File: src/rtl/sseg_pkg.sv
// Shared seven-segment constants: active-low {g,f,e,d,c,b,a} digit patterns,
// the blank pattern and the all-anodes-off value.
package sseg_pkg;

    localparam logic [6:0] SEG_0     = 7'b1000000;
    localparam logic [6:0] SEG_1     = 7'b1111001;
    localparam logic [6:0] SEG_2     = 7'b0100100;
    localparam logic [6:0] SEG_3     = 7'b0110000;
    localparam logic [6:0] SEG_4     = 7'b0011001;
    localparam logic [6:0] SEG_5     = 7'b0010010;
    localparam logic [6:0] SEG_6     = 7'b0000010;
    localparam logic [6:0] SEG_7     = 7'b1111000;
    localparam logic [6:0] SEG_8     = 7'b0000000;
    localparam logic [6:0] SEG_9     = 7'b0010000;
    localparam logic [6:0] SEG_BLANK = 7'b1111111;

    localparam logic [3:0] AN_OFF    = 4'b1111;

endpackage

File: src/rtl/sseg_decode.sv
// Combinational BCD digit to active-low segment decode with a blank override.
module sseg_decode
    import sseg_pkg::*;
(
    input  logic [3:0] digit,
    input  logic       blank,
    output logic [6:0] seg
);

    always_comb begin
        seg = SEG_BLANK;
        if (!blank) begin
            case (digit)
                4'd0:    seg = SEG_0;
                4'd1:    seg = SEG_1;
                4'd2:    seg = SEG_2;
                4'd3:    seg = SEG_3;
                4'd4:    seg = SEG_4;
                4'd5:    seg = SEG_5;
                4'd6:    seg = SEG_6;
                4'd7:    seg = SEG_7;
                4'd8:    seg = SEG_8;
                4'd9:    seg = SEG_9;
                default: seg = SEG_BLANK;
            endcase
        end
    end

endmodule

File: src/rtl/bcd_sseg_counter.sv
// Four-decade BCD event counter with a multiplexed, registered seven-segment
// display driver (one digit lit per scan step, anodes and segments active-low).
module bcd_sseg_counter
    import sseg_pkg::*;
#(
    parameter int SCAN_DIV = 100000,
    parameter bit BLANK_LZ = 1'b1
) (
    input  logic        clk,
    input  logic        rst,
    input  logic        inc_tick,
    input  logic        en,
    input  logic        clr,
    output logic [15:0] count,
    output logic        ovf,
    output logic [6:0]  seg,
    output logic        dp,
    output logic [3:0]  an
);

    localparam int             SCW       = $clog2(SCAN_DIV) + 1;
    localparam logic [SCW-1:0] SCAN_LAST = SCW'(SCAN_DIV - 1);

    // Returns {carry_out, value + 1} with each decade rolling 9 -> 0.
    function automatic logic [16:0] bcd_inc(input logic [15:0] v);
        logic [15:0] r;
        logic        c;
        r = v;
        c = 1'b1;
        for (int i = 0; i < 4; i++) begin
            if (c) begin
                if (r[4*i +: 4] == 4'd9) begin
                    r[4*i +: 4] = 4'd0;
                end else begin
                    r[4*i +: 4] = r[4*i +: 4] + 4'd1;
                    c = 1'b0;
                end
            end
        end
        return {c, r};
    endfunction

    logic [15:0]    count_p0;
    logic           ovf_p0;
    logic [16:0]    inc_res;
    logic [SCW-1:0] scan_cnt;
    logic           scan_step;
    logic [1:0]     dig_idx;
    logic [3:0]     lz;
    logic [3:0]     sel_digit;
    logic           sel_blank;
    logic [6:0]     dec_seg;
    logic [6:0]     seg_p1;
    logic [3:0]     an_p1;

    assign inc_res = bcd_inc(count_p0);

    // Stage p0: BCD count, clear has priority over increment
    always_ff @(posedge clk or posedge rst) begin
        if (rst) begin
            count_p0 <= '0;
            ovf_p0   <= 1'b0;
        end else begin
            ovf_p0 <= 1'b0;
            if (clr) begin
                count_p0 <= '0;
            end else if (en && inc_tick) begin
                count_p0 <= inc_res[15:0];
                ovf_p0   <= inc_res[16];
            end
        end
    end

    assign scan_step = (scan_cnt == SCAN_LAST);

    always_ff @(posedge clk or posedge rst) begin
        if (rst) begin
            scan_cnt <= '0;
            dig_idx  <= 2'd0;
        end else if (scan_step) begin
            scan_cnt <= '0;
            dig_idx  <= dig_idx + 2'd1;
        end else begin
            scan_cnt <= scan_cnt + SCW'(1);
        end
    end

    // A digit is a leading zero when it and every higher digit are zero.
    always_comb begin
        lz[3] = (count_p0[15:12] == 4'd0);
        lz[2] = lz[3] && (count_p0[11:8] == 4'd0);
        lz[1] = lz[2] && (count_p0[7:4] == 4'd0);
        lz[0] = 1'b0;
    end

    always_comb begin
        sel_digit = count_p0[3:0];
        case (dig_idx)
            2'd0: sel_digit = count_p0[3:0];
            2'd1: sel_digit = count_p0[7:4];
            2'd2: sel_digit = count_p0[11:8];
            2'd3: sel_digit = count_p0[15:12];
            default: sel_digit = count_p0[3:0];
        endcase
        sel_blank = BLANK_LZ && lz[dig_idx];
    end

    sseg_decode u_decode (
        .digit (sel_digit),
        .blank (sel_blank),
        .seg   (dec_seg)
    );

    // Stage p1: anode and segments latched together on the scan step
    always_ff @(posedge clk or posedge rst) begin
        if (rst) begin
            an_p1  <= AN_OFF;
            seg_p1 <= SEG_BLANK;
        end else if (scan_step) begin
            an_p1  <= ~(4'b0001 << dig_idx);
            seg_p1 <= dec_seg;
        end
    end

    assign count = count_p0;
    assign ovf   = ovf_p0;
    assign seg   = seg_p1;
    assign an    = an_p1;
    assign dp    = 1'b1;

endmodule

File: config.mk
export PLATFORM = asap7
export DESIGN_NAME = bcd_sseg_counter
export DESIGN_NICKNAME = d
export VERILOG_FILES = /design/src/rtl/sseg_pkg.sv /design/src/rtl/sseg_decode.sv /design/src/rtl/bcd_sseg_counter.sv
export SDC_FILE = /design/constraint.sdc
export NUM_CORES = 1
export LEC_CHECK = 0
export BUFFER_PORTS_ARGS = -buffer_cell BUFx4_ASAP7_75t_R
export CORE_MARGIN = 3
export CORE_UTILIZATION = 50
export CORNER = TC
export CTS_BUF_LIST = BUFx4_ASAP7_75t_R BUFx8_ASAP7_75t_R
export DETAILED_ROUTE_END_ITERATION = 10
export GPL_TIMING_DRIVEN = 0
export PLACE_DENSITY = 0.67
export SYNTH_ARGS = -nofsm -noshare
export SYNTH_HDL_FRONTEND = slang
export SYNTH_SLANG_ARGS = --single-unit
File: constraint.sdc
# times in ps, capacitances in fF
create_clock -name clk -period 740 [get_ports clk]
set_input_delay 74 -clock clk [delete_from_list [all_inputs] [get_ports clk]]
set_output_delay 74 -clock clk [all_outputs]
set_load 1 [all_outputs]
==> flow_metrics.py, run 1 <==
metrics = {
    "status": {
        "status": "finished clean",
    },
    "die": {
        "rows": 32,
        "die_height_um": 14.9,
        "ioPinCount": 34,
        "coreArea_um2": 76.5,
        "dieArea_um2": 222,
        "start_util_pct": 51.8,
        "die_w_um": 14.9,
    },
    "worst_setup_path": {
        "worst_setup_path_end_kind": "register",
        "start_kind": "register",
        "crit_start": "scan_cnt[0]",
        "reg2reg_depth": 6,
        "timing.rr.start": "scan_cnt[0]",
        "cp.required_ps": 785,
        "setup.worst_path.end": "scan_cnt[17]",
        "critPathArrivalTime_ps": 427,
        "crit-reg2reg-capture": "scan_cnt[17]",
        "timing_worst_setup_path_type": "register to register",
        "crit_fanout": 5,
        "rrSetupSlack_ps": 358,
    },
    "yosys": {
        "syn-instance-count": 284,
        "synth-xor-area-share_pct": 6.47,
        "synth_compound_area_share_pct": 15.1,
        "synth_common_cells": "DFFASRHQNx1, INVx1, NAND2x1",
        "synth_adder_area_share_pct": 0,
        "synth_top_area_share_pct": 45.9,
        "yosys.cell_count.top_type": "DFFASRHQNx1",
        "netlist_area_um2": 39.6,
        "netlist-cell-type-count": 24,
        "synthSimpleGateAreaFrac_pct": 26.0,
        "avgSynthCellArea_um2": 0.140,
        "ys_warn_count": 1,
        "yosys.area.top_type": "DFFASRHQNx1",
        "ys.flop_type": "DFFASRHQNx1",
        "synth-seq-cells": 48,
        "synth_comb_area_leader": "simple AND/OR/NAND/NOR gates",
        "async_flop_share_pct": 100,
        "yosysSeqAreaShare_pct": 45.9,
        "ys_top_cells_by_area": "DFFASRHQNx1, NAND2x1, AND2x2, XOR2x2, INVx1",
    },
    "clocking": {
        "clock_sinks": 48,
        "root_buffer": "BUFx4",
        "htreeDepth": 2,
        "ctsResizeCount": 0,
        "clockBufferDepth": 2,
        "cts_hold_buf": 0,
        "clkTransAtPathRegs_ps": 28,
        "cts_setup_buffers": 0,
        "cts_tree": "done",
        "insertion_delay_ps": 58,
        "cts_buffers": 5,
    },
    "flow_run": {
        "maxCapViolCount": 0,
    },
    "timing": {
        "finalCritPeriodShare_pct": 51.6,
        "drv_slew": 0,
        "skew_ps": 4.18,
        "hold_viol": 0,
        "tightest_slew_ps": 62.7,
        "slew-limit-headroom_pct": 80.4,
        "setup_viol": 0,
        "period_minus_slack_ps": 382,
        "rsz0062_at_grt": "no",
        "setup_tns_ps": 0,
        "max_clock_freq_ghz": 2.62,
        "whs_ps": 25.7,
    },
    "detailed_routing": {
        "vias_per_cell": 6.12,
        "wl_m2_um": 294,
        "drt-initial-drc-count": 58,
        "wl_per_cell_um": 1.65,
        "num_vias": 2674,
        "highest_layer": "M5",
        "drc": 0,
        "dr.pass1.iters": 3,
        "route.m4.wl_um": 56,
        "finalWirelength_um": 720,
        "antenna_left": 0,
        "route.m3.wl_um": 350,
    },
    "power_and_ir_drop": {
        "p_leak_nw": 42.5,
        "ir_drop_uv": 736,
        "p_total_w": 0.0000961,
        "power.density_nw_per_um2": 1990,
    },
    "placed_design": {
        "portBuffers": 31,
        "dp_hpwl_um": 578,
        "placed_cell_area_um2": 47.3,
        "place_congestion": 0.532,
    },
    "cells_and_area": {
        "utilization_pct": 63.0,
        "final_area_um2": 48.2,
        "fin_nets": 377,
        "drive_above_1_share_pct": 33.2,
        "antenna_cells": 0,
        "fill_cells": 440,
        "syn2layout_area_growth_pct": 21.5,
    },
    "hold_path": {
        "hold_path.class": "input pin to asynchronous set/reset pin",
    },
    "global_routing": {
        "grt_pass1_wl_mm": 1.18,
        "grt_pass1_vias": 2502,
        "grt_max_degree": 21,
        "track_usage_pct": 3.94,
        "grt_overflow": 0,
    },
}
==> power by group <==
group          switching (W)   total (W)  internal, W
sequential       0.000000325   0.0000434    0.0000430
combinational     0.00000598  0.00000955   0.00000354
clock              0.0000251   0.0000432    0.0000181
==> critical path, stage by stage (launching register included) <==
cell,delay (ps)
DFFASRHQNx1,81
OR5x1,66
OR4x1,57
OR3x1,45
OR3x1,46
OR3x1,36
XOR2x2,35
==> metrics by stage <==
step | worst slack [ps] | std cells
3_3_place_gp | 365 | 427
3_5_place_dp | 364 | 429
6_report | 358 | 437
5_1_grt | 348 | 437
2_1_floorplan | 384 | 332
4_1_cts | 360 | 437
==> worst min-delay path by stage <==
stage,to,start,slack (ps),cells past startpoint
2_1_floorplan,scan_cnt[0],scan_cnt[0],55,0
3_3_place_gp,scan_cnt[0],scan_cnt[0],58,0
3_5_place_dp,scan_cnt[0],scan_cnt[0],58,0
4_1_cts,scan_cnt[1],rst,25,2
5_1_grt,scan_cnt[1],rst,23,2
6_report,scan_cnt[2],rst,26,2
==> per-layer routing <==
layer,up-vias,global-route usage (%)
M5,0,1.02
M4,24,1.98
M3,94,7.78
M6,0,0
M7,-,0
M1,1072,-
M2,1484,8.37
==> layout by cell type (no fill, tap or decap), types with 9 or more instances in the layout <==
master / instances
AND2x2: 21
AND3x1: 9
AO21x1: 16
BUFx2: 13
BUFx4: 36
DFFASRHQNx1: 48
INVx1: 35
NAND2x1: 26
NOR2x1: 13
OA211x2: 11
OA21x2: 12
OR3x1: 16
OR4x1: 11
TIEHIx1: 49
XOR2x2: 10
==> flip-flops by register name (all words and copies together), names as in the netlist <==
signal	flops
dig_idx	2
count	16
an	4
scan_cnt	18
ovf	1
seg	7
==> kinds of logic after synthesis <==
group           Yosys count
simple gates            114
flops                    48
other cells               1
xor+xnor                 16
compound gates           56
buf+inv                  49
==> final cells by class <==
class | instances | area (µm²) | area share (%)
multi-input cells | 186 | 18.9 | 39.2
inverters | 36 | 1.59 | 3.30
well taps | 64 | 1.87 | 3.87
clock buffers | 6 | 0.685 | 1.42
tie cells | 49 | 2.14 | 4.45
flip-flops and latches | 48 | 18.2 | 37.8
repair buffers | 33 | 3.69 | 7.66
plain buffers | 13 | 0.948 | 1.97
clock inverters | 2 | 0.175 | 0.363
Note: power is estimated with default switching activity, not from simulation.
==> inputs of run 2 (changes only) <==
--- a/config.mk
+++ b/config.mk
@@ -5,6 +5,7 @@
 export SDC_FILE = /design/constraint.sdc
 export NUM_CORES = 1
 export LEC_CHECK = 0
+export ABC_AREA = 1
 export BUFFER_PORTS_ARGS = -buffer_cell BUFx4_ASAP7_75t_R
 export CORE_MARGIN = 3
 export CORE_UTILIZATION = 50
==> constraint.sdc (replaced) <==
# times in ps, capacitances in fF
create_clock -name clk -period 390 [get_ports clk]
set_input_delay 39 -clock clk [delete_from_list [all_inputs] [get_ports clk]]
set_output_delay 39 -clock clk [all_outputs]
set_load 1 [all_outputs]
==> flow_metrics.py, run 2 <==
metrics = {
    "cells_and_area": {
        "top_register": "scan_cnt",
        "utilization_pct": 62.7,
        "layout_common_cells": "TIEHIx1, DFFASRHQNx1, INVx1, NOR2x1, BUFx4",
        "final_common_cell": "TIEHIx1",
        "largest_reg_flops": 18,
        "antenna_cells": 0,
        "fin_cells": 472,
        "drive_above_1_share_pct": 26.8,
        "syn2layout_area_growth_pct": 18.8,
        "fin_nets": 410,
    },
    "yosys": {
        "yosysSeqAreaShare_pct": 41.4,
        "yosys.area.top_type": "DFFASRHQNx1",
        "ys_top_cells_by_area": "DFFASRHQNx1, NOR2x1, NAND2x1, XOR2x2, INVx1",
        "netlist-cell-type-count": 32,
        "synth_common_cells": "DFFASRHQNx1, INVx1, NOR2x1",
        "netlist_area_um2": 44.0,
        "syn-instance-count": 318,
        "yosys.cell_count.top_type": "DFFASRHQNx1",
        "ys_warn_count": 1,
        "ys.flop_type": "DFFASRHQNx1",
        "synth_top_area_share_pct": 41.4,
        "synth-seq-cells": 48,
        "avgSynthCellArea_um2": 0.138,
        "async_flop_share_pct": 100,
    },
    "placed_design": {
        "dpl.cell_count": 464,
        "place_congestion": 0.518,
        "dpl_worst_slack_ps": 103,
        "dp_hpwl_um": 635,
        "portBuffers": 31,
    },
    "detailed_routing": {
        "finalWirelength_um": 781,
        "drt-initial-drc-count": 59,
        "drc": 0,
        "antenna_left": 0,
        "vias_per_cell": 5.91,
        "num_vias": 2790,
        "dr.pass1.iters": 2,
        "wl_per_cell_um": 1.65,
    },
    "clocking": {
        "cts_tree": "done",
        "clkTransAtPathRegs_ps": 27,
        "root_buffer": "BUFx4",
        "ctsResizeCount": 0,
        "clockBufferDepth": 2,
        "cts_buffers": 5,
        "cts_hold_buf": 0,
        "insertion_delay_ps": 59,
        "clock_sinks": 48,
        "htreeDepth": 2,
        "cts_setup_buffers": 0,
    },
    "die": {
        "start_util_pct": 52.8,
        "die_w_um": 15.4,
        "dieArea_um2": 236,
        "ioPinCount": 34,
        "coreArea_um2": 83.2,
        "die_height_um": 15.4,
        "rows": 33,
    },
    "power_and_ir_drop": {
        "p_leak_nw": 43.3,
        "ir_drop_uv": 1520,
        "power.density_nw_per_um2": 4080,
    },
    "worst_setup_path": {
        "crit-reg2reg-capture": "scan_cnt[9]",
        "timing_worst_setup_path_type": "register to register",
        "critPathArrivalTime_ps": 326,
        "crit_start": "scan_cnt[0]",
        "setup.worst_path.end": "scan_cnt[9]",
        "timing.rr.start": "scan_cnt[0]",
        "worst_setup_path_end_kind": "register",
        "start_kind": "register",
        "reg2reg_depth": 8,
        "cp.required_ps": 430,
        "rrSetupSlack_ps": 104,
        "crit_fanout": 10,
    },
    "timing": {
        "drv_slew": 0,
        "finalWorstSetupSlack_ps": 104,
        "max_clock_freq_ghz": 3.50,
        "hold_viol": 0,
        "tightest_slew_ps": 114,
        "setup_viol": 0,
        "finalCritPeriodShare_pct": 73.3,
        "setup_tns_ps": 0,
        "whs_ps": 5.59,
        "skew_ps": 4.63,
        "slew-limit-headroom_pct": 64.5,
        "rsz0062_at_grt": "no",
        "period_minus_slack_ps": 286,
    },
    "flow_run": {
        "maxCapViolCount": 0,
    },
    "global_routing": {
        "grt_max_degree": 28,
        "grt_pass1_wl_mm": 1.28,
        "grt_overflow": 0,
        "grt_pass1_vias": 2577,
        "track_usage_pct": 4.16,
    },
    "hold_path": {
        "hold_path.class": "input pin to asynchronous set/reset pin",
    },
    "status": {
        "status": "finished clean",
    },
}
run 2: cell types whose count changed in the layout (fill, tap and decap cells not counted), sizes merged, moves of 8 or more:
cell,previous run,this run
OA211,11,0
OR4,11,3
BUF,52,43
OR3,16,4
NOR2,13,48
INV,38,55
AOI21,6,14
run 2: how the worst min path moves through the flow:
stage             endpoint  slack [ps]  cells after the start
5_1_grt          count[15]           6                      2
3_5_place_dp   scan_cnt[0]          57                      0
6_report         count[15]           6                      2
2_1_floorplan       seg[4]          55                      1
3_3_place_gp   scan_cnt[0]          56                      0
4_1_cts        scan_cnt[1]           7                      2
run 2: where the power goes:
part	leakage [nW]	switching (W)	total (W)	internal [W]
Clock	0.827	0.0000487	0.0000750	0.0000264
Sequential	7.11	0.00000607	0.0000959	0.0000898
Combinational	35.4	0.0000240	0.0000420	0.0000179
run 2: logic make-up (layout without fill, tap and decap cells):
| kind of cell | count (synthesis) | count (layout) | share of synthesized area, % |
|---|---|---|---|
| AOI/OAI and AO/OA | 56 | 56 | 13.9 |
| xor gates and xnor gates | 14 | 14 | 5.11 |
| buffers and inverters | 58 | 98 | 7.30 |
| DFF | 48 | 48 | 41.4 |
| other | 1 | 49 | 0.0995 |
| and+or+nand+nor | 141 | 141 | 32.2 |
run 2: layout make-up:
class | instances | area [µm²]
multi-input combinational | 211 | 22.5
timing repair buffer | 32 | 3.48
tap | 66 | 1.92
sequential | 48 | 18.2
fill | 489 | 31.0
clock inverter | 3 | 0.219
tie | 49 | 2.14
clock buffer | 5 | 0.510
inverter | 52 | 2.43
buffer | 6 | 0.787
run 2: metal layers:
| layer | up-vias | wire length, µm | GRT usage [%] | share of wire [%] |
|---|---|---|---|---|
| M5 | 0 | 13 | 0.703 | 1.7 |
| M1 | 1135 | - | - | - |
| M3 | 104 | 382 | 8.20 | 49 |
| M4 | 24 | 86 | 2.26 | 11 |
| M2 | 1527 | 299 | 9.02 | 38 |
| M6 | 0 | 0 | 0 | 0 |
| M7 | - | 0 | 0 | 0 |
run 2: critical path: stages (launching register included):
cell and delay [ps]:
DFFASRHQNx1 75, NOR2x2 24, NAND2x2 19, NOR2x1 20
AND2x4 29, NAND3x2 34, BUFx6f 34, OAI21x1 15
AOI21x1 14
run 2: stage by stage:
step                cell area (µm²)  power [W]
floorplan                      46.1   0.000130
global placement               51.1   0.000140
detailed placement             51.5   0.000141
CTS                            52.2   0.000215
global route                   52.2   0.000222
finish                         52.2   0.000213
==> inputs of run 3 (changes only) <==
--- a/config.mk
+++ b/config.mk
@@ -13,7 +13,7 @@
 export CTS_BUF_LIST = BUFx4_ASAP7_75t_R BUFx8_ASAP7_75t_R
 export DETAILED_ROUTE_END_ITERATION = 10
 export GPL_TIMING_DRIVEN = 0
-export PLACE_DENSITY = 0.67
+export PLACE_DENSITY = 0.7
 export SYNTH_ARGS = -nofsm -noshare
 export SYNTH_HDL_FRONTEND = slang
 export SYNTH_SLANG_ARGS = --single-unit
==> constraint.sdc (replaced) <==
# times in ps, capacitances in fF
create_clock -name clk -period 240 [get_ports clk]
set_input_delay 24 -clock clk [delete_from_list [all_inputs] [get_ports clk]]
set_output_delay 24 -clock clk [all_outputs]
set_load 1 [all_outputs]
==> flow_metrics.py, run 3 (synthesis results as in run 2) <==
metrics = {
    "status": {
        "status": "complete, but fails checks",
        "failed_checks": "setup timing",
    },
    "detailed_routing": {
        "dr.pass1.iters": 2,
        "drt-initial-drc-count": 38,
        "vias_per_cell": 5.91,
        "antenna_left": 0,
        "finalWirelength_um": 850,
        "num_vias": 3065,
        "drc": 0,
        "wl_per_cell_um": 1.64,
    },
    "placed_design": {
        "place_congestion": 0.521,
        "placed_cell_area_um2": 51.9,
        "portBuffers": 31,
        "dp_hpwl_um": 643,
        "dpl_worst_slack_ps": -42.5,
    },
    "worst_setup_path": {
        "critPathArrivalTime_ps": 313,
        "start_kind": "register",
        "cp.required_ps": 280,
        "slowest_delay_ps": 63,
        "cp_num_buf_inv": 1,
        "timing_worst_setup_path_type": "register to register",
        "crit_chain": "BUFx12 -> NAND2x2 -> NOR2x1 -> NOR2x1 -> NAND2x2 -> NOR2x2 -> OAI21x1 -> NOR2x2 -> AOI21x1",
        "crit_fanout": 10,
        "worst_setup_path_end_kind": "register",
        "cp_top_family": "simple AND/OR/NAND/NOR gates",
        "crit_slowest_cell": "DFFASRHQNx1",
    },
    "die": {
        "ioPinCount": 34,
        "dieArea_um2": 236,
        "rows": 33,
        "start_util_pct": 52.8,
        "die_height_um": 15.4,
        "die_w_um": 15.4,
        "coreArea_um2": 83.2,
    },
    "timing": {
        "tightest_slew_ps": 68.4,
        "drv_slew": 0,
        "whs_ps": 4.46,
        "max_clock_freq_ghz": 3.67,
        "slew-limit-headroom_pct": 78.6,
        "finalWorstSetupSlack_ps": -32.7,
        "finalCritPeriodShare_pct": 114,
        "setup_viol": 22,
        "skew_ps": 4.47,
        "rsz0062_at_grt": "yes",
        "hold_viol": 0,
        "period_minus_slack_ps": 273,
    },
    "cells_and_area": {
        "fill_cells": 440,
        "drive_above_1_share_pct": 39.7,
        "fin_nets": 457,
        "largest_reg_flops": 18,
        "final_common_cell": "TIEHIx1",
        "utilization_pct": 70.0,
        "final_area_um2": 58.2,
        "top_register": "scan_cnt",
        "layout_common_cells": "TIEHIx1, DFFASRHQNx1, NOR2x1, INVx1",
        "syn2layout_area_growth_pct": 32.5,
        "antenna_cells": 0,
    },
    "power_and_ir_drop": {
        "swShare_pct": 35.7,
        "p_leak_nw": 55.4,
        "power.density_nw_per_um2": 6180,
        "p_clk_share_pct": 34.7,
        "internal_power_w": 0.000231,
        "p_seq_share_pct": 42.3,
        "p_total_w": 0.000360,
        "p_sw_w": 0.000129,
        "p_comb_share_pct": 22.9,
        "ir_drop_uv": 2980,
    },
    "hold_path": {
        "hold_path.class": "input pin to register",
    },
    "global_routing": {
        "track_usage_pct": 4.52,
        "grt_overflow": 0,
        "grt_pass1_wl_mm": 1.41,
        "grt_max_degree": 20,
        "grt_pass1_vias": 2938,
    },
    "clocking": {
        "root_buffer": "BUFx4",
        "clock_sinks": 48,
        "insertion_delay_ps": 59,
        "clockBufferDepth": 2,
        "cts_tree": "done",
        "htreeDepth": 2,
        "clkTransAtPathRegs_ps": 28,
        "cts_buffers": 5,
    },
    "flow_run": {
        "maxCapViolCount": 0,
    },
}
==> run 3: cell count changes in the layout (fill, tap and decap cells not counted), sizes merged <==
cell,previous run,this run
INV,55,54
BUF,43,91
==> run 3: through the flow <==
stage / std cells / TNS [ps]
CTS: 506 / -322
global route: 519 / -561
detailed placement: 465 / -748
floorplan: 366 / -284
global placement: 463 / -1386
finish: 519 / -309
==> run 3: repair_timing <==
action | in CTS | in global routing
pin swaps | 14 | 17
resized for setup | 25 | 9
hold endpoints to repair | 12 | 0
cloned | 2 | 0
setup buffers | 29 | 13
setup endpoints to repair | 33 | 31
hold buffers | 2 | 0
==> run 3: final cells by class <==
type                       count  area, µm²  share of cell area, %
multi-input combinational    211       23.8                   40.8
sequential                    48       18.2                   31.2
timing repair buffer          79       8.09                   13.9
inverter                      52       2.57                   4.41
tie                           49       2.14                   3.68
tap                           66       1.92                   3.30
buffer                         6      0.816                   1.40
clock buffer                   6      0.612                   1.05
clock inverter                 2      0.131                  0.225
==> run 3: path summary, 6_finish.rpt <==
path / startpoint / endpoint / slack [ps] / cells past startpoint
min: clr / count[8] / 4 / 3
max: dig_idx[0] / seg[1] / -33 / 9
min reg2reg: seg[4] / seg[4] / 56 / 1
max reg2reg: dig_idx[0] / seg[1] / -33 / 9
min in group asynchronous: rst / ovf / 15 / 4
max in group asynchronous: rst / seg[3] / 122 / 6
==> run 3: worst min-delay path: stages <==
cell	delay (ps)
BUFx2	28
OAI21x1	13
OA21x2	16
==> run 3: power by group through the flow <==
stage	logic, W	clock network [W]	registers [W]
after global routing	0.0000877	0.000133	0.000153
after CTS	0.0000797	0.000126	0.000154
final	0.0000825	0.000125	0.000152
after floorplan	0.0000516	0	0.000159
after detailed placement	0.0000703	0	0.000161
after global placement	0.0000670	0	0.000161
==> run 3: layer usage <==
metal	track usage, %	part of all wire [%]	wire (µm)	vias to the layer above
M1	-	-	-	1228
M2	9.13	37	315	1714
M3	9.50	51	430	107
M4	2.60	11	92	16
M5	0.618	1.3	11	0
M6	0	0	0	0
M7	0	0	0	-
